--- src/rtl/char_tracker.sv ---
// Eight-slot falling-character tracker: inserts descriptors, advances rows once per tick by sweeping
// all slots, and retires characters that reach ROW_LIMIT. Define CHAR_KILL_EN to add the kill port.
module char_tracker #(
  parameter int unsigned ROW_LIMIT = 480
) (
  input  logic        clk,
  input  logic        rst,
  input  logic        new_valid,
  input  logic [23:0] new_ch,
  output logic        new_ready,
  input  logic        tick,
  input  logic [2:0]  rd_idx,
  output logic [23:0] rd_ch,
  output logic        busy,
  output logic [3:0]  active_cnt,
  output logic [7:0]  miss_cnt,
`ifdef CHAR_KILL_EN
  input  logic        kill_valid,
  input  logic [9:0]  kill_x,
  output logic [7:0]  hit_cnt,
`endif
  output logic        overrun
);

  typedef enum logic {IDLE, SWEEP} state_e;

  localparam logic [9:0] ROW_LIM = 10'(ROW_LIMIT);

  state_e      state_q, state_d;
  logic [2:0]  idx_q, idx_d;
  logic [23:0] slots_q [8];
  logic [23:0] slots_d [8];
  logic        pend_q, pend_d;
  logic        ovr_q, ovr_d;
  logic [3:0]  act_q, act_d;
  logic [7:0]  miss_q, miss_d;
`ifdef CHAR_KILL_EN
  logic [7:0]  hit_q, hit_d;
`endif

  logic        free_found;
  logic [2:0]  free_idx;
  logic [9:0]  sum;
  logic        ins, ret, kil;

  // Scanning from the top down leaves the lowest-index free slot selected.
  always_comb begin
    free_found = 1'b0;
    free_idx   = 3'd0;
    for (int i = 7; i >= 0; i--) begin
      if (!slots_q[i][23]) begin
        free_found = 1'b1;
        free_idx   = 3'(i);
      end
    end
  end

`ifdef CHAR_KILL_EN
  logic       kill_found;
  logic [2:0] kill_idx;

  always_comb begin
    kill_found = 1'b0;
    kill_idx   = 3'd0;
    for (int i = 7; i >= 0; i--) begin
      if (slots_q[i][23] && (slots_q[i][9:0] == kill_x)) begin
        kill_found = 1'b1;
        kill_idx   = 3'(i);
      end
    end
  end
`endif

  // New row of the slot under the sweep index; 10 bits so the overflow past row 511 is kept.
  assign sum = {1'b0, slots_q[idx_q][18:10]} + {6'd0, slots_q[idx_q][22:19]} + 10'd1;

  // NOTE: every variable gets a default before the case so no path can infer a latch.
  always_comb begin
    state_d = state_q;
    idx_d   = idx_q;
    pend_d  = pend_q;
    ovr_d   = ovr_q;
    miss_d  = miss_q;
    for (int i = 0; i < 8; i++) slots_d[i] = slots_q[i];
    ins = 1'b0;
    ret = 1'b0;
    kil = 1'b0;
`ifdef CHAR_KILL_EN
    hit_d = hit_q;
`endif

    if (tick && pend_q) ovr_d = 1'b1;

    case (state_q)
      IDLE: begin
        if (tick || pend_q) begin
          state_d = SWEEP;
          idx_d   = 3'd0;
          pend_d  = 1'b0;
        end
        if (new_valid && free_found && new_ch[23]) begin
          slots_d[free_idx] = new_ch;
          ins = 1'b1;
        end
`ifdef CHAR_KILL_EN
        // The inserted slot was free this cycle, so it can never be the kill target.
        if (kill_valid && kill_found) begin
          slots_d[kill_idx] = 24'd0;
          kil = 1'b1;
          if (hit_q != 8'hFF) hit_d = hit_q + 8'd1;
        end
`endif
      end
      SWEEP: begin
        if (tick && !pend_q) pend_d = 1'b1;
        if (slots_q[idx_q][23]) begin
          if (sum >= ROW_LIM) begin
            slots_d[idx_q][23] = 1'b0;
            ret = 1'b1;
            if (miss_q != 8'hFF) miss_d = miss_q + 8'd1;
          end else begin
            slots_d[idx_q][18:10] = sum[8:0];
          end
        end
        idx_d = idx_q + 3'd1;
        if (idx_q == 3'd7) state_d = IDLE;
      end
      default: state_d = IDLE;
    endcase

    act_d = act_q + 4'(ins) - 4'(ret) - 4'(kil);
  end

  // NOTE: the slot array is reset along with the control state so no stale live bit survives a reset.
  always_ff @(posedge clk or posedge rst) begin
    if (rst) begin
      state_q <= IDLE;
      idx_q   <= 3'd0;
      pend_q  <= 1'b0;
      ovr_q   <= 1'b0;
      act_q   <= 4'd0;
      miss_q  <= 8'd0;
      for (int i = 0; i < 8; i++) slots_q[i] <= 24'd0;
`ifdef CHAR_KILL_EN
      hit_q   <= 8'd0;
`endif
    end else begin
      state_q <= state_d;
      idx_q   <= idx_d;
      pend_q  <= pend_d;
      ovr_q   <= ovr_d;
      act_q   <= act_d;
      miss_q  <= miss_d;
      for (int i = 0; i < 8; i++) slots_q[i] <= slots_d[i];
`ifdef CHAR_KILL_EN
      hit_q   <= hit_d;
`endif
    end
  end

  assign new_ready  = (state_q == IDLE) && free_found;
  assign busy       = (state_q == SWEEP);
  assign rd_ch      = slots_q[rd_idx];
  assign active_cnt = act_q;
  assign miss_cnt   = miss_q;
  assign overrun    = ovr_q;
`ifdef CHAR_KILL_EN
  assign hit_cnt    = hit_q;
`endif

endmodule

--- config.mk ---
export PLATFORM = asap7
export DESIGN_NAME = char_tracker
export DESIGN_NICKNAME = d
export VERILOG_FILES = /design/src/rtl/char_tracker.sv
export SDC_FILE = /design/constraint.sdc
export NUM_CORES = 1
export LEC_CHECK = 0
export ABC_AREA = 0
export BUFFER_PORTS_ARGS = -buffer_cell BUFx2_ASAP7_75t_R
export CELL_PAD_IN_SITES_DETAIL_PLACEMENT = 0
export CELL_PAD_IN_SITES_GLOBAL_PLACEMENT = 1
export CORE_ASPECT_RATIO = 1.5
export CORE_MARGIN = 1.2
export CORE_UTILIZATION = 40
export CORNER = TC
export DETAILED_ROUTE_END_ITERATION = 8
export GPL_TIMING_DRIVEN = 0
export HOLD_SLACK_MARGIN = 12.0
export PLACE_DENSITY_LB_ADDON = 0.1
export SLEW_MARGIN = 20
export SYNTH_ARGS = -nofsm -noshare
export SYNTH_HDL_FRONTEND = slang
export SYNTH_SLANG_ARGS = --single-unit
--- constraint.sdc ---
# times in ps, capacitances in fF
create_clock -name clk -period 630 [get_ports clk]
set_clock_uncertainty 15 [all_clocks]
set_input_delay 31.5 -clock clk [delete_from_list [all_inputs] [get_ports clk]]
set_output_delay 31.5 -clock clk [all_outputs]
set_load 5 [all_outputs]
# Word level (Yosys, flattened, before mapping)

Index checks and enable logic that the tools add are counted.

Add/sub/neg operators: 6
$lt $le $gt $ge: 6
Equal/unequal tests: 6
Muxes and demuxes: 47
Bitwise operators: 6
Reduce and logical (&&, ||, !) cells: 12

Operators by type and width:

| kind                                                                                  | count |
|---|---|
| 192-bit two-way mux                                                                   | 3 |
| 192-bit bitwise mux                                                                   | 2 |
| 192-bit case mux with 2 select lines                                                  | 1 |
| 24-bit demux with 3-bit select                                                        | 3 |
| 192-bit AND                                                                           | 1 |
| 192-bit inverter                                                                      | 1 |
| 24-bit binary-select mux with 3-bit select                                            | 2 |
| 24-bit two-way mux                                                                    | 6 |
| 3-bit two-way mux                                                                     | 9 |
| 19-bit two-way mux                                                                    | 1 |
| 1-bit two-way mux                                                                     | 17 |
| 4-bit greater-or-equal comparator (second input constant)                             | 3 |
| 3-bit inverter with 4-bit output                                                      | 3 |
| 10-bit by 1-bit adder with 10-bit output (second input constant)                      | 1 |
| 9-bit by 4-bit adder with 10-bit output                                               | 1 |
| 10-bit by 9-bit greater-or-equal comparator with 1-bit output (second input constant) | 1 |
| 8-bit by 1-bit adder with 8-bit output (second input constant)                        | 1 |
| 4-bit by 1-bit < comparator with 1-bit output (second input constant)                 | 2 |
| 8-bit != test (second input constant)                                                 | 1 |
| 1-bit logical AND                                                                     | 7 |
| 3-bit case mux with 2 select lines                                                    | 1 |
| 4-bit by 1-bit adder with 4-bit output                                                | 1 |
| 2-bit by 1-bit != test with 1-bit output (second input constant)                      | 2 |
| 2-bit != test (second input constant)                                                 | 2 |
| other kinds (9)                                                                       | 11 |

Register bits: 210
Input bits: 31
Output and inout port bits: 39
Logic and storage cells: 97

# Logic depth before layout (Yosys ltp)

Gate-level depths: netlist of the first run.

Word-level depth: 16
Mapped depth: 19
Gate-level depth less buffers: 14

# Least setup slack after synthesis of the first run

Ideal clock, no wire load.

Path kind: flip-flop to flip-flop
Start: reg idx_q[0]
End: reg act_q[2], in the netlist active_cnt[2]
Library setup time: 18.9 ps
Data arrival time: 554.8 ps
Required time: 596.1 ps
Path slack: 41.2 ps
Stages on the path, launching flop included: 19
Buffers on the path: 5
Clock period less this slack: 588.8 ps
Cells stage by stage: DFFASRHQNx1 BUFx6f BUFx3 BUFx3 NAND2x1 OA211x2 OR4x1 FAx1 INVx1 MAJx2 AO21x1 BUFx6f NAND2x2 BUFx2 OR3x1 INVx1 FAx1 XNOR2x2 XNOR2x2

Longest elaborated chain between the ends: 11

Ends and longest elaborated chain:

| element                                                       | line    | source |
|---|---|---|
| start, declared                                               | 30      | `logic [2:0] idx_q, idx_d;` |
| start signal, assigned                                        | 149     | `idx_q <= idx_d;` |
| 3-bit inverter with 4-bit output (implied by the code) (*)    | 75, 116 |  |
| 24-bit binary-select mux with 3-bit select (*)                | 75, 116 |  |
| 24-bit two-way mux (implied by the code) (*) (2 in series)    | 116     | `if (slots_q[idx_q][23]) begin` |
| 9-bit by 4-bit adder with 10-bit output                       | 75      | `assign sum = {1'b0, slots_q[idx_q][18:10]} + {6'd0, slots_q[idx_q][22:19]} + 10'd1;` |
| 10-bit by 1-bit adder with 10-bit output                      | 75      |  |
| 10-bit by 9-bit greater-or-equal comparator with 1-bit output | 117     | `if (sum >= ROW_LIM) begin` |
| 1-bit two-way mux                                             | 117     |  |
| 1-bit two-way mux (*)                                         | 116     |  |
| 1-bit two-way mux (*)                                         | 94      | `case (state_q)` |
| 4-bit by 1-bit subtractor with 4-bit output (*)               | 131     | `act_d = act_q + 4'(ins) - 4'(ret) - 4'(kil);` |
| named net act_d[2]                                            | 35      | `logic [3:0] act_q, act_d;` |
| end signal, assigned                                          | 152     | `act_q <= act_d;` |
| end, declared                                                 | 35      |  |

The timed path passes the listed nets; every way through them passes the cells marked *. The select of a mux whose other input is x is not followed.
A chain may end at the register's enable or synchronous reset.

# Final worst setup path of the first run

Same ends and word-level chain as after synthesis.

==> summary.txt, run 1 <==
GRT
  • Total track usage: 0.1392
  • Vias in the first global route: around 16000
  • GR Overflow Total: 0
  • Largest net degree at the start of global routing: 43
  • Global-route wire length before repair: 10890 um

Timing
  • Minimum clock period: 618.0 ps
  • Slew Viols, Final: 0
  • Hold Fails Final Rpt: 0
  • Worst rel slew slack: 0.6101
  • Final period utilization: 0.9809
  • Total Negative Setup Slacks: 0 ps
  • RSZ-0062 raised after global routing: no
  • Fmax: 1.618 GHz
  • Worst Tran Pin Value: 124.8 ps
  • Hold Slack: 16.63 ps
  • # setup viols final: 0
  • Fin worst setup slack: 12.01 ps

Place
  • Pre-CTS setup slack: -37.02 ps
  • Final HPWL DP: 6183 um
  • Gpl congestion: 0.6229
  • PortBufs: 69

Logic synthesis
  • Post-synth cell types: 44
  • Synth Cell Area: 221.0 um2
  • Syn avg cell area: around 0.14 um2
  • Gate Count Post-Synth: 1601
  • Yosys top cell by area: DFFASRHQNx1
  • Largest cells by area after synthesis: DFFASRHQNx1 (36%), AO31x2 (7.6%), OAI21x1 (6.7%), OR3x1 (6.4%), OA211x2 (6.3%)
  • Asr flop ratio synth: 1.000
  • Sequential area share after synthesis: 0.3603
  • Synth warnings: 1
  • FF+latch count, synth: 210
  • Top-area cell type share of the netlist area: 0.3603
  • Main synth FF type: DFFASRHQNx1

Die
  • Chip Height: 31.19 um
  • Die Area: approximately 670 um2
  • Die X: 21.59 um
  • FP Rows: 106
  • # IOs: 70
  • Starting density of the core: 0.4039
  • Core area: 547.1 um2

Clock tree
  • Worst-Skew Late Latency: roughly 86 ps
  • Total CTS buffers: 14
  • CTS Buffer Depth: 3
  • CTS clock-pin slew for the worst setup and hold paths: 17 ps
  • H-tree depth: 1
  • CTS tree: built
  • Sink Count: 210
  • CTS root buf: BUFx8

Layout
  • Core Util, Final: 0.4603
  • Area grow syn2layout: 13.97%
  • Commonest non-fill, non-tap cells in the layout: DFFASRHQNx1 (210), TIEHIx1 (210), BUFx2 (208)
  • Final antenna diode count: 0
  • Proportion of layout cells with a drive suffix above 1: 0.3535
  • Fin nets: 1974

Drt
  • Routed wire length: 7988 um
  • Detailed-route DRC error count: 0
  • Via count: 18399
  • Vias per cell: 8.526
  • Initial DRC Count: roughly 460
  • M3 wire length: between 4000 and 5000 um
  • Post-DR wirelength/cell: 3.702 um
  • DRT Pass-1 Iters: 4
  • Number of routed nets with antenna violations: 0
  • DRT M2 WL: approximately 2500 um
  • WL M4: between 500 and 600 um

Pwr
  • Leakage power: 174.7 nW
  • PwrDens: about 15000 nW/um2
  • Worst VDD drop: ~5.3 mV
  • PnR Total Power: approximately 3.7 mW

Flow run
  • Max Cap Viol: 0

Worst setup path
  • Crit path DAT: approximately 670 ps
  • Setup CP Type: flip-flop to flip-flop
  • Worst setup EP type: flip-flop
  • Worst Path Max Fanout: 10
  • Crit start category: flip-flop
  • WP data required: 680 ps

Min path
  • Hold Path Class: input pin to flip-flop

Status
  • Status: complete, no violations
[stage by stage]
step / instances / cell area [um2]
2_1_floorplan: 1810 / 230.1
3_3_place_gp: 2091 / 241.3
3_5_place_dp: 2096 / 243.4
4_1_cts: 2158 / 251.8
5_1_grt: 2158 / 251.9
6_report: 2158 / 251.9
[state kept, by name, summed over array words and instances, names as in the netlist]
register	flops
miss_cnt	8
busy	1
slots_q	192
active_cnt	4
overrun	1
idx_q	3
pend_q	1
[Yosys cell counts, drive strengths merged, types with 3 or more instances]
master / n
DFFASRHQN: 210
INV: 163
OR3: 162
NAND2: 155
BUF: 135
OAI21: 127
OA211: 120
OA21: 109
AO21: 73
AO31: 72
AO32: 55
AND2: 54
NOR2: 37
AND3: 18
OR2: 18
XNOR2: 16
AO221: 14
OAI22: 14
OR4: 11
NAND3: 10
AOI21: 6
XOR2: 4
MAJ: 3
[critical path, stage by stage, from the launching register on]
cell and delay [ps]:
DFFASRHQNx1 67, BUFx6f 29, BUFx3 39, BUFx4f 36
NAND2x1 12, AO32x1 38, OR4x1 49, FAx1 33
INVx1 14, MAJx2 41, AO21x1 30, BUFx6f 23
NAND2x2 24, OR3x1 22, INVx1 11, FAx1 23
XNOR2x2 41, XNOR2x2 28
[repair_timing]
action	CTS	global route
setup endpoints to repair	2	7
gates cloned	0	0
pin swaps	1	1
setup buffers	4	2
endpoints found under the hold margin	261	0
hold buffers	39	0
resized for setup	1	2
[kinds of logic after synthesis]
logic type               share of synthesized area
adder cells (fa/ha/maj)                   0.003629
AND/OR/NAND/NOR                             0.1952
flip-flops                                  0.3603
AO/OA/AOI/OAI                               0.3438
XOR/XNOR                                   0.01458
buffers and inverters                      0.08234
other                                    0.0001979
[power by group]
group | total (mW) | switching [mW] | internal [mW]
clock | 0.317 | 0.152 | 0.165
combinational | 2.54 | 1.47 | 1.07
sequential | 0.883 | 0.180 | 0.703
[per-layer routing]
metal  track usage  up-vias  part of all wire
M1               -     6147                 -
M2          0.2646    10892              0.32
M3          0.3445     1156              0.58
M4         0.01797      192             0.064
M5         0.03523        6             0.036
M6               0        6                 0
M7        0.001407        -            0.0020
[area by class of cell]
class | count | area, um2
plain buffers | 131 | 10.76
clock buffers | 19 | 4.899
clock inverters | 2 | 0.2916
fillers | 2956 | 295.2
inverters | 163 | 7.217
multi-input cells | 1092 | 123.2
flip-flops and latches | 210 | 79.61
well taps | 212 | 6.182
tie cells | 210 | 9.185
repair buffers | 119 | 10.53
[path summary, 6_finish.rpt]
check	start	endpoint	slack (ps)	cells past startpoint
worst max-delay path	idx_q[0]	active_cnt[2]	12	17
worst min-delay path	new_ch[2]	slots_q[146]	17	5
worst max register to register	idx_q[0]	active_cnt[2]	12	17
worst min register to register	slots_q[26]	slots_q[26]	40	1
max in group asynchronous	rst	slots_q[136]	474	8
min in group asynchronous	rst	slots_q[54]	25	7
(Power assumes the default switching activity.)
==> run 2: changes to the inputs <==
--- a/config.mk
+++ b/config.mk
@@ -10,9 +10,11 @@
 export CELL_PAD_IN_SITES_DETAIL_PLACEMENT = 0
 export CELL_PAD_IN_SITES_GLOBAL_PLACEMENT = 1
 export CORE_ASPECT_RATIO = 1.5
-export CORE_MARGIN = 1.2
+export CORE_MARGIN = 2.5
 export CORE_UTILIZATION = 40
 export CORNER = TC
+export CTS_BUF_LIST = BUFx8_ASAP7_75t_R BUFx16f_ASAP7_75t_R
+export CTS_CLUSTER_SIZE = 10
 export DETAILED_ROUTE_END_ITERATION = 8
 export GPL_TIMING_DRIVEN = 0
 export HOLD_SLACK_MARGIN = 12.0
==> run 2 against run 1 <==
  * Die area rose by 21%
  * Clock-buffer cell count rose by 6
  * Global-route usage fell by 2.7 points
  * Non-clock buffer count rose by 16
  * Final cell count rose by 0.83%
  * Critical path type unchanged
  * Largest cell class unchanged
  * Highest routed layer is now M5
==> summary.txt, run 2 (same netlist as run 1, synthesis figures left out) <==
Timing
  • Worst Tran Pin Value: 124.9 ps
  • Final period utilization: 0.9859
  • Fin worst setup slack: 8.911 ps
  • # setup viols final: 0
  • Hold Fails Final Rpt: 0
  • Slew Viols, Final: 0
  • Worst rel slew slack: 0.6096
  • Minimum clock period: approximately 620 ps
  • Fmax: about 1.6 GHz

Drt
  • Vias per cell: ~8.4
  • DRT M2 WL: 2436 um
  • Initial DRC Count: 406
  • Post-DR wirelength/cell: 3.654 um
  • DRT Pass-1 Iters: 4
  • Via count: 18283
  • WL M4: 558 um
  • M3 wire length: 4567 um
  • Number of routed nets with antenna violations: 0
  • Routed wire length: 7951 um
  • Detailed-route DRC error count: 0

Worst setup path
  • Crit path DAT: about 680 ps
  • Bufs and invs on worst path: 6
  • Worst path slowest cell: DFFASRHQNx1
  • R2r endpoint: active_cnt[2]
  • Reg2Reg Setup Slack: 9 ps
  • CP Depth: 17
  • Worst setup EP type: flip-flop
  • Delay-heaviest family, CP: buffers and inverters
  • CP max stage delay: 65 ps
  • Reg2Reg Depth: 17
  • Critical-path cell list: BUFx3 > BUFx4f > AO21x1 > AO32x1 > OR4x1 > FAx1 > INVx1 > MAJx2 > AO21x1 > BUFx6f > NAND2x2 > BUFx4f > OR3x1 > INVx1 > FAx1 > XNOR2x2 > XNOR2x2
  • Start of the worst register-to-register path: idx_q[0]
  • Setup CP Type: flip-flop to flip-flop
  • Crit start category: flip-flop
  • Worst Path Max Fanout: 19
  • WP data required: 690 ps

Place
  • Final HPWL DP: 6268 um
  • Cell area after placement: 243.5 um2
  • Pre-CTS setup slack: -33.08 ps
  • Gpl congestion: 0.6134
  • PortBufs: 69

GRT
  • Vias in the first global route: about 16000
  • Largest net degree at the start of global routing: 45
  • GR Overflow Total: 0
  • Global-route wire length before repair: 10970 um
  • Total track usage: 0.1124

Layout
  • Core Util, Final: 0.4714
  • Commonest non-fill, non-tap cells in the layout: BUFx2 (225), DFFASRHQNx1 (210), TIEHIx1 (210)
  • Final antenna diode count: 0
  • Area grow syn2layout: 15.62%
  • # fillers: 2921
  • Commonest non-fill, non-tap cell in the layout: BUFx2
  • Fin nets: 2000
  • Most flop-heavy register: slots_q
  • Design Area, Final: 255.5 um2
  • Proportion of layout cells with a drive suffix above 1: 0.3596
  • Max reg flops: 192

Pwr
  • Worst VDD drop: ~5.6 mV
  • Psw: 1.804 mW
  • Switch share: 0.4709
  • PwrDens: 15000 nW/um2
  • P_int: 2.027 mW
  • Combinational fraction of design power: 0.659
  • Leakage power: ~180 nW
  • Clock share of power: 0.109
  • Flop pwr share: 0.233

Clock tree
  • H-tree depth: 1
  • CTS root buf: BUFx8
  • CTS tree: built
  • CTS Buffer Depth: 3
  • Total CTS buffers: 24
  • Worst-Skew Late Latency: 96 ps
  • CTS clock-pin slew for the worst setup and hold paths: around 12 ps
  • Sink Count: 210

Min path
  • Hold Path Stages: 5
  • Critical hold path startpoint: new_valid
  • Hold Path Class: input pin to flip-flop
  • Worst Hold End: slots_q[92]

Die
  • # IOs: 70
  • Starting density of the core: 0.4077
  • Core area: 541.9 um2
  • Chip Height: 33.79 um
  • FP Rows: ~110
  • Die Area: 817.3 um2
  • Die X: ~24 um

Status
  • Status: complete, no violations

Flow run
  • Max Cap Viol: 0
==> run 2: metal layers <==
layer,up-vias,part of all wire,GRT usage
M1,6191,-,-
M2,10700,0.31,0.2020
M3,1186,0.57,0.2783
M4,206,0.070,0.01897
M5,0,0.049,0.03515
M6,0,0,0
M7,-,0,0
==> run 2: final cells by class <==
| class | instances | area [um2] | share of cell area |
|---|---|---|---|
| multi-input cells | 1092 | 123.1 | 0.4819 |
| flip-flops and latches | 210 | 79.61 | 0.3116 |
| repair buffers | 135 | 11.71 | 0.04583 |
| plain buffers | 131 | 10.94 | 0.04280 |
| tie cells | 210 | 9.185 | 0.03595 |
| clock buffers | 25 | 7.582 | 0.02968 |
| inverters | 163 | 7.217 | 0.02825 |
| well taps | 210 | 6.124 | 0.02397 |
==> run 2: worst max path at each step <==
stage | startpoint | to | slack [ps]
floorplan | rst | active_cnt[0] | 7
global placement | rst | slots_q[135] | -227
detailed placement | idx_q[0] | active_cnt[2] | -33
CTS | idx_q[0] | active_cnt[2] | 9
global route | idx_q[0] | active_cnt[2] | -0.9
finish | idx_q[0] | active_cnt[2] | 9
==> run 2: power by group through the flow <==
stage / sequential, mW / combinational (mW) / clock, mW
after global routing: 0.903 / 2.58 / 0.433
after global placement: 0.905 / 2.45 / 0
after floorplan: 0.864 / 2.03 / 0
final: 0.891 / 2.52 / 0.416
after detailed placement: 0.900 / 2.47 / 0
after CTS: 0.892 / 2.48 / 0.420
==> run 2: tightest hold or removal path, cell delays in order <==
cell	delay, ps
BUFx2	18
NAND3x1	27
BUFx2	36
OR3x1	20
OAI21x1	7
==> run 2: stage by stage <==
stage               TNS, ps  hold WS (ps)  std cells  total power [mW]
floorplan                 0         22.96       1810             2.894
CTS                       0         12.37       2175             3.797
global placement     -42704         40.69       2089             3.360
detailed placement   -35.28         23.71       2094             3.369
global route        -0.9239         15.65       2176             3.919
finish                    0         17.54       2176             3.831
==> run 2: timing repair <==
item	4_1_cts	5_1_grt
endpoints found under the setup margin	2	1
pin swaps	1	2
hold buffers	58	0
resized for setup	5	5
setup buffers	2	1
endpoints found under the hold margin	355	0
==> run 3: changes to the inputs <==
--- a/config.mk
+++ b/config.mk
@@ -11,7 +11,7 @@
 export CELL_PAD_IN_SITES_GLOBAL_PLACEMENT = 1
 export CORE_ASPECT_RATIO = 1.5
 export CORE_MARGIN = 2.5
-export CORE_UTILIZATION = 40
+export CORE_UTILIZATION = 35
 export CORNER = TC
 export CTS_BUF_LIST = BUFx8_ASAP7_75t_R BUFx16f_ASAP7_75t_R
 export CTS_CLUSTER_SIZE = 10
==> constraint.sdc (replaced) <==
# times in ps, capacitances in fF
create_clock -name clk -period 630 [get_ports clk]
set_clock_uncertainty 15 [all_clocks]
set_input_delay 94.5 -clock clk [delete_from_list [all_inputs] [get_ports clk]]
set_output_delay 94.5 -clock clk [all_outputs]
set_load 5 [all_outputs]
==> run 3 against run 2 <==
  * Clock power is essentially flat
  * Flip-flop and latch count is the same
  * Clock-buffer cell count is the same
  * Global-route usage shrank 0.65 points
  * Power grew 0.66%
  * Via count shrank 0.61%
  * Sequential share of layout area grew 0.49 points
  * Non-clock buffer count shrank 53
  * Setup slack gained 7.1 ps
  * Critical path depth is the same
  * Final cell count shrank 1.7%
  * Combinational power is essentially flat
==> summary.txt, run 3 (same netlist as run 1, synthesis figures left out) <==
Timing
  • # setup viols final: 0
  • Worst rel slew slack: 0.5335
  • Final period utilization: 0.9747
  • Worst Tran Pin Value: 149.3 ps
  • Hold Slack: 24.73 ps
  • Fmax: 1.629 GHz
  • Fin worst setup slack: 15.97 ps
  • RSZ-0062 raised after global routing: no
  • Hold Fails Final Rpt: 0
  • Slew Viols, Final: 0
  • Minimum clock period: 614.0 ps

Die
  • Chip Height: 35.77 um
  • FP Rows: 113
  • Die Area: just over 900 um2
  • Core area: 624.4 um2
  • # IOs: 70
  • Die X: 25.52 um
  • Starting density of the core: 0.3539

Worst setup path
  • Worst path slowest cell: DFFASRHQNx1
  • Worst setup EP type: flip-flop
  • Delay-heaviest family, CP: simple AND/OR/NAND/NOR gates
  • Setup CP Type: flip-flop to flip-flop
  • Worst setup startpoint: idx_q[0]
  • WP data required: roughly 690 ps
  • Reg2Reg Depth: 17
  • Crit path DAT: a little under 700 ps
  • Start of the worst register-to-register path: idx_q[0]
  • CP Depth: 17
  • Bufs and invs on worst path: 6
  • Critical-path cell list: BUFx3 > BUFx6f > AND2x2 > OA211x2 > OR4x1 > FAx1 > INVx1 > MAJx2 > AO21x1 > BUFx6f > NAND2x2 > BUFx6f > OR3x1 > INVx1 > FAx1 > XNOR2x2 > XNOR2x2
  • Crit start category: flip-flop
  • Reg2Reg Setup Slack: 16 ps
  • Most used cell, CP: BUFx6f
  • R2r endpoint: active_cnt[2]
  • Worst Path Max Fanout: 19
  • CP max stage delay: 65 ps

Flow run
  • Max Cap Viol: 0

Drt
  • Highest routed layer: M7
  • Initial DRC Count: 484
  • M3 wire length: 4858 um
  • Number of routed nets with antenna violations: 0
  • Vias per cell: 8.496
  • Via count: 18172
  • WL M4: 519 um
  • Post-DR wirelength/cell: 3.904 um
  • Routed wire length: between 8000 and 9000 um
  • DRT Pass-1 Iters: 4
  • DRT M2 WL: 2644 um
  • Detailed-route DRC error count: 0

Layout
  • Cell Count, Final, Fillers Out: roughly 2100
  • Area grow syn2layout: 13.84%
  • Proportion of layout cells with a drive suffix above 1: 0.3419
  • Final antenna diode count: 0
  • Commonest non-fill, non-tap cells in the layout: DFFASRHQNx1 (210), TIEHIx1 (210), BUFx2 (171)
  • Fin nets: 1947
  • Max reg flops: 192
  • Design Area, Final: ~250 um2
  • Most flop-heavy register: slots_q

Clock tree
  • CTS root buf: BUFx8
  • CTS tree: built
  • H-tree depth: 1
  • Sink Count: 210
  • CTS Buffer Depth: 3
  • Total CTS buffers: 24
  • Worst-Skew Late Latency: 95 ps
  • CTS clock-pin slew for the worst setup and hold paths: 13 ps

GRT
  • Total track usage: 0.1059
  • GR Overflow Total: 0
  • Largest net degree at the start of global routing: 77
  • Vias in the first global route: 15514
  • Global-route wire length before repair: 11280 um

Min path
  • Worst Hold End: overrun
  • Hold Path Stages: 4
  • Hold Path Class: input pin to flip-flop
  • Critical hold path startpoint: tick

Place
  • Cell area after placement: 243.2 um2
  • PortBufs: 69
  • Final HPWL DP: approximately 6600 um
  • Gpl congestion: 0.6241
  • Placed Cells: around 2100
  • Pre-CTS setup slack: -41.20 ps

Pwr
  • PnR Total Power: 3.857 mW
  • Worst VDD drop: ~5.3 mV
  • Leakage power: 175.4 nW
  • PwrDens: between 15000 and 20000 nW/um2

Status
  • Status: complete, no violations
[run 3: cell types whose count changed in the layout (fill, tap and decap cells not counted)]
cell / before / now
INVx8: 0 / 1
BUFx3: 15 / 19
BUFx6f: 10 / 9
BUFx5: 0 / 1
BUFx12f: 0 / 1
BUFx4f: 11 / 9
BUFx2: 225 / 171
INVx4: 1 / 0
BUFx24: 5 / 3
[run 3: worst min-delay path, cell delays in order]
cell and delay, ps:
BUFx2 15, BUFx2 17, INVx1 10, OAI21x1 10
[run 3: how the worst max path moves through the flow]
stage / end / slack [ps]
detailed placement: active_cnt[2] / -41
CTS: active_cnt[2] / 4
finish: active_cnt[2] / 16
global route: active_cnt[2] / 7
floorplan: active_cnt[2] / 41
global placement: active_cnt[2] / -40
[run 3: stage by stage]
stage                       util  TNS, ps
final                     0.4029        0
after global routing      0.4029        0
after CTS                 0.4021        0
after detailed placement  0.3894   -49.91
after global placement    0.3872   -48.73
after floorplan                -        0
[run 3: where the power goes]
group          switching (mW)  total (mW)  internal, mW
registers               0.182       0.887         0.706
logic                    1.47        2.55          1.08
clock network           0.166       0.419         0.253
total                    1.82        3.86          2.04
[run 3: final cells by class]
cell class                 instances  area, um2
fill                            3187      372.9
clock buffer                      25      7.582
timing repair buffer              82      7.173
buffer                           131      11.01
inverter                         163      7.275
sequential                       210      79.61
multi-input combinational       1092      123.1
tap                              226      6.590
tie                              210      9.185
[run 3: per-layer routing]
metal / vias to the layer above / GRT usage
M3: 1106 / 0.2637
M1: 6086 / -
M2: 10799 / 0.1940
M7: - / 0.002247
M4: 165 / 0.01699
M6: 7 / 0.0003360
M5: 9 / 0.02687
[run 3: repair_timing]
| item | 4_1_cts | 5_1_grt |
|---|---|---|
| endpoints found under the hold margin | 37 | 0 |
| gates cloned | 0 | 0 |
| resized for setup | 7 | 4 |
| setup buffers | 3 | 4 |
| endpoints found under the setup margin | 2 | 1 |
| pin swaps | 1 | 2 |
| hold buffers | 3 | 0 |
